==> config.mk <==
export PLATFORM = asap7
export DESIGN_NAME = tiny_alu_arbiter
export DESIGN_NICKNAME = d
export VERILOG_FILES = /design/src/rtl/tiny_alu_arbiter.sv
export SDC_FILE = /design/constraint.sdc
export NUM_CORES = 1
export LEC_CHECK = 0
export ABC_AREA = 1
export BUFFER_PORTS_ARGS = -buffer_cell BUFx3_ASAP7_75t_R
export CAP_MARGIN = 15
export CORE_MARGIN = 1
export CORE_UTILIZATION = 40
export CORNER = TC
export DETAILED_ROUTE_END_ITERATION = 7
export HOLD_SLACK_MARGIN = 3.0
export PLACE_DENSITY = 0.69
export SETUP_SLACK_MARGIN = 20.0
export SYNTH_ARGS = -nofsm -noshare
export SYNTH_HDL_FRONTEND = slang
export SYNTH_SLANG_ARGS = --single-unit
==> constraint.sdc <==
# times in ps, capacitances in fF
create_clock -name clk -period 530 [get_ports clk]
set_input_delay 79.5 -clock clk [delete_from_list [all_inputs] [get_ports clk]]
set_output_delay 79.5 -clock clk [all_outputs]
set_load 5 [all_outputs]
==> src/rtl/tiny_alu_arbiter.sv <==
// tiny_alu_arbiter: round-robin arbiter sharing one tiny ALU among NUM_REQ requesters.
// Optional watchdog enabled by TINY_ALU_ARB_TIMEOUT_EN.
module tiny_alu_arbiter #(
  parameter int NUM_REQ        = 4,
  parameter int DATA_W         = 8,
  parameter int TIMEOUT_CYCLES = 16
) (
  input  logic                       clk,
  input  logic                       reset_n,
  input  logic [NUM_REQ-1:0]         req_valid,
  input  logic [NUM_REQ*3-1:0]       req_op,
  input  logic [NUM_REQ*DATA_W-1:0]  req_a,
  input  logic [NUM_REQ*DATA_W-1:0]  req_b,
  output logic [NUM_REQ-1:0]         req_ready,
  output logic [NUM_REQ-1:0]         rsp_valid,
  output logic [2*DATA_W-1:0]        rsp_result,
  output logic                       rsp_err,
  output logic                       alu_start,
  output logic [2:0]                 alu_op,
  output logic [DATA_W-1:0]          alu_a,
  output logic [DATA_W-1:0]          alu_b,
  input  logic                       alu_done,
  input  logic [2*DATA_W-1:0]        alu_result
);
  localparam int PW = $clog2(NUM_REQ);
  typedef enum logic [1:0] {IDLE, BUSY, RESP} state_t;
  state_t state, state_n;
  logic [PW-1:0] ptr, gnt, g, idx;
  logic any, op_alu, tmo, fin;
  logic [2:0] op_arr [NUM_REQ];
  logic [DATA_W-1:0] a_arr [NUM_REQ];
  logic [DATA_W-1:0] b_arr [NUM_REQ];
  for (genvar i = 0; i < NUM_REQ; i++) begin : g_unpack
    assign op_arr[i] = req_op[3*i +: 3];
    assign a_arr[i]  = req_a[DATA_W*i +: DATA_W];
    assign b_arr[i]  = req_b[DATA_W*i +: DATA_W];
  end
  // Descending scan so the requester closest to the pointer is chosen last and wins.
  always_comb begin
    gnt = '0;
    any = 1'b0;
    idx = '0;
    for (int k = NUM_REQ - 1; k >= 0; k--) begin
      idx = PW'((int'(ptr) + k) % NUM_REQ);
      if (req_valid[idx]) begin
        gnt = idx;
        any = 1'b1;
      end
    end
  end
  assign op_alu    = op_arr[gnt] >= 3'd1 && op_arr[gnt] <= 3'd4;
  assign fin       = state == BUSY && (alu_done || tmo);
  assign req_ready = (state == IDLE && any) ? NUM_REQ'(1) << gnt : '0;
  assign rsp_valid = (state == RESP) ? NUM_REQ'(1) << g : '0;
  always_comb begin
    state_n = state;
    state_n = state == IDLE ? (any ? (op_alu ? BUSY : RESP) : IDLE) :
              state == BUSY ? (fin ? RESP : BUSY) : IDLE;
  end
  always_ff @(posedge clk or negedge reset_n) begin
    if (!reset_n) state <= IDLE;
    else state <= state_n;
  end
  always_ff @(posedge clk or negedge reset_n) begin
    if (!reset_n) begin
      ptr        <= '0;
      g          <= '0;
      alu_start  <= 1'b0;
      alu_op     <= '0;
      alu_a      <= '0;
      alu_b      <= '0;
      rsp_result <= '0;
    end else if (state == IDLE && any) begin
      g          <= gnt;
      ptr        <= (gnt == PW'(NUM_REQ - 1)) ? '0 : gnt + 1'b1;
      alu_op     <= op_arr[gnt];
      alu_a      <= a_arr[gnt];
      alu_b      <= b_arr[gnt];
      alu_start  <= op_alu;
      rsp_result <= '0;
    end else if (fin) begin
      alu_start  <= 1'b0;
      rsp_result <= alu_done ? alu_result : '0;
    end
  end
`ifdef TINY_ALU_ARB_TIMEOUT_EN
  localparam int CW = $clog2(TIMEOUT_CYCLES + 1);
  logic [CW-1:0] cnt;
  logic err;
  // A done arriving on the last watchdog cycle still counts as a normal completion.
  assign tmo     = state == BUSY && !alu_done && cnt == CW'(TIMEOUT_CYCLES - 1);
  assign rsp_err = err;
  always_ff @(posedge clk or negedge reset_n) begin
    if (!reset_n) begin
      cnt <= '0;
      err <= 1'b0;
    end else begin
      cnt <= (state == BUSY) ? cnt + 1'b1 : '0;
      err <= (state == IDLE) ? 1'b0 : fin ? tmo : err;
    end
  end
`else
  assign tmo     = 1'b0;
  assign rsp_err = 1'b0;
`endif
endmodule

# After elaboration in Yosys (flattened, before gate mapping)
# Index checks and enable logic that the tools add are counted.
word_totals:
  regBits: 42
  out_inout_bits: 45
classes:
  n_addsub: 4
  n_lt_le_gt_ge: 7
  n_eq_ne: 3
  shift: 2
  mux: 38
  bitwise: 1
  reduce_logical: 5
op_table:
  columns: ["cell", "count"]
  rows:
  - ["16-bit two-way mux", 3]
  - ["8-bit binary-select mux with 2-bit select", 2]
  - ["8-bit two-way mux", 4]
  - ["2-bit two-way mux", 10]
  - ["2-bit by 3-bit less-than comparator with 1-bit output (second input constant)", 4]
  - ["1-bit two-way mux", 10]
  - ["1-bit binary-select mux with 2-bit select", 4]
  - ["4-bit two-way mux", 2]
  - ["1-bit by 2-bit << shifter with 4-bit output (first input constant)", 2]
  - ["3-bit binary-select mux with 2-bit select", 1]
  - ["3-bit two-way mux", 2]
  - ["2-bit by 1-bit adder with 2-bit output (second input constant)", 2]
  - ["2-bit adder (second input constant)", 2]
  - ["2-bit == test (second input constant)", 2]
  - ["3-bit by 1-bit >= comparator with 1-bit output (second input constant)", 1]
  - ["3-bit >= comparator (second input constant)", 1]
  - ["3-bit <= comparator (second input constant)", 1]
  - ["1-bit logical AND", 3]
  - ["2-bit NOT with 3-bit output", 1]
  - ["2-bit by 1-bit == test with 1-bit output (second input constant)", 1]
  - ["2-bit zero test", 1]
  - ["2-bit nonzero test", 1]

# Logic depth before layout (Yosys ltp)
# Gate-level depths: netlist (run 1).
logic_depth:
  ltp_word: 16
  mapped_depth: 14
  depth_no_buf: 14

# Worst setup path before layout (run 1)
# OpenSTA, ideal clock, no wires.
synth_path:
  path_kind: "flip-flop to output port"
  start: "register ptr[0]"
  end: "output port req_ready[0]"
  arrival_ps: 329.1
  required_time_ps: 450.5
  path_slack_ps: 121.4
  stages_incl_launch_ff: 11
  cell_sequence: "DFFASRHQNx1 BUFx12f XOR2x1 OAI21x1 NAND2x1 OAI21x1 NOR2x2 NOR2x1 NOR2x1 BUFx6f AND2x2"
synth_via:
  elab_chain_len: 9
synth_lines:
  columns: ["element", "line_no", "rtl"]
  rows:
  - ["start, declared", "28", "logic [PW-1:0] ptr, gnt, g, idx;"]
  - ["start signal, assigned", "75", "ptr <= (gnt == PW'(NUM_REQ - 1)) ? '0 : gnt + 1'b1;"]
  - ["2-bit adder", "44", "idx = PW'((int'(ptr) + k) % NUM_REQ);"]
  - ["1-bit binary-select mux with 2-bit select", "45", "if (req_valid[idx]) begin"]
  - ["1-bit two-way mux (not written as such)", "45", null]
  - ["2-bit two-way mux / 1-bit two-way mux (equally long branches) (4 in a row)", "45", null]
  - ["1-bit by 2-bit << shifter with 4-bit output / 1-bit logical AND (equally long branches)", "53", "assign req_ready = (state == IDLE && any) ? NUM_REQ'(1) << gnt : '0;"]
  - ["4-bit two-way mux (*)", "53", null]
  - ["end, declared", "14", "output logic [NUM_REQ-1:0] req_ready,"]
# Every way passes the cells marked *; elsewhere a longest branch is shown, timed or not. The select of a mux whose other input is x is not followed.

# Worst setup path in the final report (run 1)
# Same ends and word-level chain as after synthesis.

==> impl_metrics.json, run 1 <==
{
  "synth_seq_area_share": 0.361,
  "fp-row-count": 38,
  "whs_ps": 35.9,
  "hpwl_um": 846,
  "grt-ovfl-total": 0,
  "wl_m4_um": 117,
  "worst_pin_slew_ps": 139,
  "dpl_cell_area_um2": 58.8,
  "layout.nets": 612,
  "finalSetupTns_ps": 0,
  "portBuffers": 142,
  "slew-limit-headroom": 0.567,
  "syn_area_um2": 44.1,
  "yosysWarningCount": 1,
  "clockBufferDepth": 2,
  "final_antenna_net_count": 0,
  "first_global_vias": 3600,
  "crit_required_ps": 451,
  "initial_utilization": 0.410,
  "ctsRootBufferMaster": "BUFx2",
  "vias": 3618,
  "worstSetupStartpointType": "register",
  "ctsHoldBuffers": 0,
  "clk_latency_ps": 53,
  "min_period_over_period": 0.935,
  "syn_area_per_cell_um2": 0.138,
  "fmax_mhz": 2020,
  "area_delta_synth_final_pct": 37.6,
  "setup_violations": 0,
  "layout_setup_ws_ps": 34.4,
  "fp.dieW_um": 12.5,
  "final_max_slew_viol_count": 0,
  "wire_per_inst_um": 1.76,
  "netlist_instances": 319,
  "hp-class": "input port to asynchronous set/reset pin",
  "drc": 0,
  "htreeDepth": 2,
  "status": "completed",
  "grt_util_all_layers": 0.0799,
  "io_pins": 144,
  "drt-initial-drc-count": 84,
  "vias_per_cell": 6.15,
  "clk_pin_slew_worst_paths_ps": 36,
  "drtPass1Iterations": 3,
  "yosysUniqueCellTypes": 29,
  "wl_um": 1040,
  "m2Wirelength_um": 351,
  "cts.sinks": 42,
  "final-hold-violation-count": 0,
  "gp_congestion": 0.523,
  "cts_tree": "done",
  "drive_gt1_frac": 0.387,
  "dieArea_um2": 156,
  "place_ws_ps": 66.0,
  "stdcell_area_um2": 60.7,
  "core_um2": 107,
  "die_h_um": 12.5,
  "clock-skew-final_ps": 5.09,
  "grt_pass1_wl_um": 1620,
  "numCtsBuffers": 5,
  "synth_seq_cells": 42,
  "cts_resized": 0,
  "rsz0062_at_grt": "true",
  "crit_fanout": 17,
  "cap_violations": 0,
  "antennaDiodeCount": 0,
  "worstPathArrival_ps": 416,
  "fin_crit_ps": 496,
  "critical_path_class": "register to output pin",
  "dr_wl_m3_um": 470,
  "grt_max_degree": 43,
  "cp-end-kind": "output pin"
}
## layout make-up
class,count,area (um2)
flip-flops and latches,42,15.9
clock buffers,6,0.539
inverters,63,2.80
fillers,624,46.8
repair buffers,161,14.1
multi-input cells,197,23.2
well taps,76,2.22
tie cells,43,1.88
## final timing paths
check / start / to / slack (ps) / depth (start not counted)
max: ptr[0] / req_ready[0] / 34 / 12
min: reset_n / alu_b[2] / 36 / 1
max reg2reg: ptr[1] / state[1] / 110 / 14
min reg2reg: alu_a[7] / alu_a[7] / 54 / 1
max in group asynchronous: reset_n / rsp_result[2] / 456 / 1
min in group clk: alu_result[0] / rsp_result[0] / 40 / 2
## critical path, stage by stage (launching register included)
cell	delay [ps]
DFFASRHQNx1	66
BUFx3	37
AND2x2	30
NOR2x1	22
NOR2x2	17
NOR2x1	13
AOI21x1	26
NOR2x2	28
NOR2x1	23
NOR2x1	15
BUFx3	30
AND2x2	26
BUFx3	24
## logic make-up after synthesis
| group | Yosys count | share of synthesized area |
|---|---|---|
| buffers and inverters | 78 | 0.111 |
| AND/OR/NAND/NOR | 73 | 0.183 |
| flip-flops | 42 | 0.361 |
| XOR/XNOR | 2 | 0.00793 |
| other | 2 | 0.00198 |
| AO/OA/AOI/OAI | 122 | 0.335 |
## placed cells by master, fill, tap and decap left out, types with 7 or more instances in the layout
cell / count
BUFx3: 160
INVx1: 60
OAI21x1: 49
AO22x1: 43
DFFASRHQNx1: 42
TIEHIx1: 42
NOR2x1: 19
AOI21x1: 17
NAND2x1: 12
NOR2x2: 8
NAND3x1: 8
AND2x2: 7
AO21x1: 7
## synthesized netlist by cell type (all sizes together)
cell / number / area, um2
INV: 63 / 2.80
OAI21: 49 / 5.72
AO22: 48 / 6.37
DFFASRHQN: 42 / 15.9
NOR2: 27 / 2.83
NAND2: 18 / 1.92
AOI21: 17 / 1.98
BUF: 15 / 2.11
AND2: 8 / 0.758
NAND3: 8 / 1.28
AO21: 7 / 0.612
AND4: 4 / 0.408
AND3: 3 / 0.262
NOR3: 2 / 0.321
OR3: 2 / 0.175
OA21: 1 / 0.102
OR4: 1 / 0.102
TIEHI: 1 / 0.0437
TIELO: 1 / 0.0437
XNOR2: 1 / 0.175
XOR2: 1 / 0.175
## stage by stage
step,utilization,std cells
floorplan,-,360
global placement,0.547,567
detailed placement,0.547,567
CTS,0.554,575
global route,0.565,588
finish,0.565,588
## layer usage
metal / GRT usage / vias up / part of all wire
M1: - / 1412 / -
M2: 0.175 / 1855 / 0.34
M3: 0.153 / 250 / 0.45
M4: 0.0283 / 101 / 0.11
M5: 0.0379 / 0 / 0.094
M6: 0 / 0 / 0
M7: 0 / - / 0
## sequential cells by signal (all words and copies together) (netlist names)
register and count:
alu_a 8, g 2, alu_b 8, alu_op 3, rsp_result 16, alu_start 1
ptr 2, state 2
## timing repair
| item | 4_1_cts | 5_1_grt |
|---|---|---|
| setup endpoints to repair | 2 | 2 |
| pin swaps | 0 | 4 |
| setup buffers | 2 | 13 |
Power of run 1 is left out: the tool's default activity adds up to more than one toggle a clock period on the data nets, which glitch-free logic cannot reach.
==> inputs of run 2 (changes only) <==
- RECOVER_POWER: unset -> 100
==> run 2 against run 1 <==
  * First-iteration DRC count grew 2.4%
  * Die area is the same
  * Core utilization down 0.73 points
  * Design area decreased by 1.3%
  * Flip-flop and latch count did not move
  * Cell count is the same
  * Clock skew decreased by 0.25 ps
  * Sequential share of layout area grew 0.34 points
  * Count of clock-buffer cells in the layout unchanged
  * Register-to-register slack worse by 51 ps
==> impl_metrics.json, run 2 (synthesis results as in run 1) <==
{
  "status": "completed",
  "fmax_mhz": 2000,
  "clockBufferDepth": 2,
  "drc": 0,
  "initial_utilization": 0.410,
  "stdcell_area_um2": 59.9,
  "grt_pass1_wl_um": 1620,
  "numCtsBuffers": 5,
  "wl_um": 1040,
  "clk_pin_slew_worst_paths_ps": 35,
  "vias": 3615,
  "grt_util_all_layers": 0.0799,
  "min-delay-start": "alu_result[0]",
  "portBuffers": 142,
  "regMostFlops": "rsp_result",
  "cp-end-kind": "output pin",
  "htreeDepth": 2,
  "slew-limit-headroom": 0.388,
  "gp_congestion": 0.523,
  "holdPathStages": 2,
  "setup_violations": 0,
  "r2r_slack_ps": 59,
  "final_max_slew_viol_count": 0,
  "rsz0062_at_grt": "true",
  "grt-ovfl-total": 0,
  "m2Wirelength_um": 352,
  "dpl_cell_area_um2": 58.8,
  "clock-skew-final_ps": 4.84,
  "first_global_vias": 3600,
  "reg2reg_depth": 13,
  "clk_latency_ps": 53,
  "fp-row-count": 38,
  "dr_wl_m3_um": 468,
  "grt_max_degree": 43,
  "stdcell_count": 588,
  "top_regs": "rsp_result x16, alu_a x8, alu_b x8",
  "final-hold-violation-count": 0,
  "cts_resized": 0,
  "r2r_end": "alu_b[4]",
  "worstSetupStartpointType": "register",
  "die_h_um": 12.5,
  "cap_violations": 0,
  "ctsRootBufferMaster": "BUFx2",
  "startpoint": "ptr[0]",
  "largest_register_ffs": 16,
  "cts.sinks": 42,
  "dieArea_um2": 156,
  "final_antenna_net_count": 0,
  "layout.nets": 612,
  "area_delta_synth_final_pct": 35.8,
  "layout_setup_ws_ps": 30.8,
  "core_um2": 107,
  "min_period_over_period": 0.942,
  "wl_m4_um": 117,
  "drtPass1Iterations": 3,
  "min_to": "rsp_result[0]",
  "highest_layer": "M5",
  "placed_cells": 567,
  "crit_fanout": 10,
  "final_common_cell": "BUFx3",
  "hp-class": "input port to register",
  "cts_tree": "done",
  "hpwl_um": 846,
  "place_ws_ps": 66.0,
  "drt-initial-drc-count": 86,
  "drive_gt1_frac": 0.383,
  "fp.dieW_um": 12.5,
  "worst_pin_slew_ps": 196,
  "vias_per_cell": 6.15,
  "layout_common_cells": "BUFx3 (114), INVx1 (60), BUFx2 (51)",
  "crit_required_ps": 451,
  "finalSetupTns_ps": 0,
  "r2r-start": "ptr[0]",
  "ctsHoldBuffers": 0,
  "critical_path_class": "register to output pin",
  "worstPathArrival_ps": 420,
  "fin_crit_ps": 499,
  "wire_per_inst_um": 1.76,
  "io_pins": 144,
  "antennaDiodeCount": 0
}
-- run 2: changes by cell type in the layout (fill, tap and decap cells not counted) --
cell     delta
NOR2x2      -1
NAND2x1     +1
BUFx2      +46
NAND2x2     -1
NOR2x1      +1
BUFx3      -46
-- run 2: layer usage --
metal | vias up | GRT usage
M1 | 1412 | -
M2 | 1862 | 0.175
M3 | 240 | 0.153
M4 | 101 | 0.0283
M5 | 0 | 0.0379
M6 | 0 | 0
M7 | - | 0
-- run 2: layout make-up --
type,count,area (um2)
Inverter,63,2.80
Timing Repair Buffer,161,13.5
Fill cell,643,47.6
Sequential cell,42,15.9
Clock buffer,6,0.539
Tap cell,76,2.22
Multi-Input combinational cell,197,23.1
Tie cell,43,1.88
-- run 2: critical path: stages (launching register included) --
cell         delay, ps
DFFASRHQNx1         67
BUFx2               27
INVx2               20
NAND2x1             20
AOI21x1             23
NOR2x2              21
OAI21x1             25
NAND2x1             52
NAND2x2             30
NOR2x1              23
AND2x2              28
BUFx2               27
-- run 2: worst max path at each step --
| stage | end | slack, ps |
|---|---|---|
| 2_1_floorplan | req_ready[0] | 121 |
| 3_3_place_gp | req_ready[0] | 71 |
| 3_5_place_dp | req_ready[0] | 66 |
| 4_1_cts | req_ready[0] | 27 |
| 5_1_grt | req_ready[1] | 10 |
| 6_report | req_ready[1] | 31 |
-- run 2: through the flow --
stage          hold slack, ps  utilization
2_1_floorplan            54.7            -
3_3_place_gp             56.4        0.547
3_5_place_dp             56.6        0.547
4_1_cts                  36.9        0.554
5_1_grt                  35.9        0.557
6_report                 40.4        0.557
-- run 2: repair_timing --
action / 4_1_cts / 5_1_grt
setup buffers: 2 / 13
pin swaps: 0 / 4
endpoints found under the setup margin: 2 / 2
Power of run 2 is left out for the same reason.
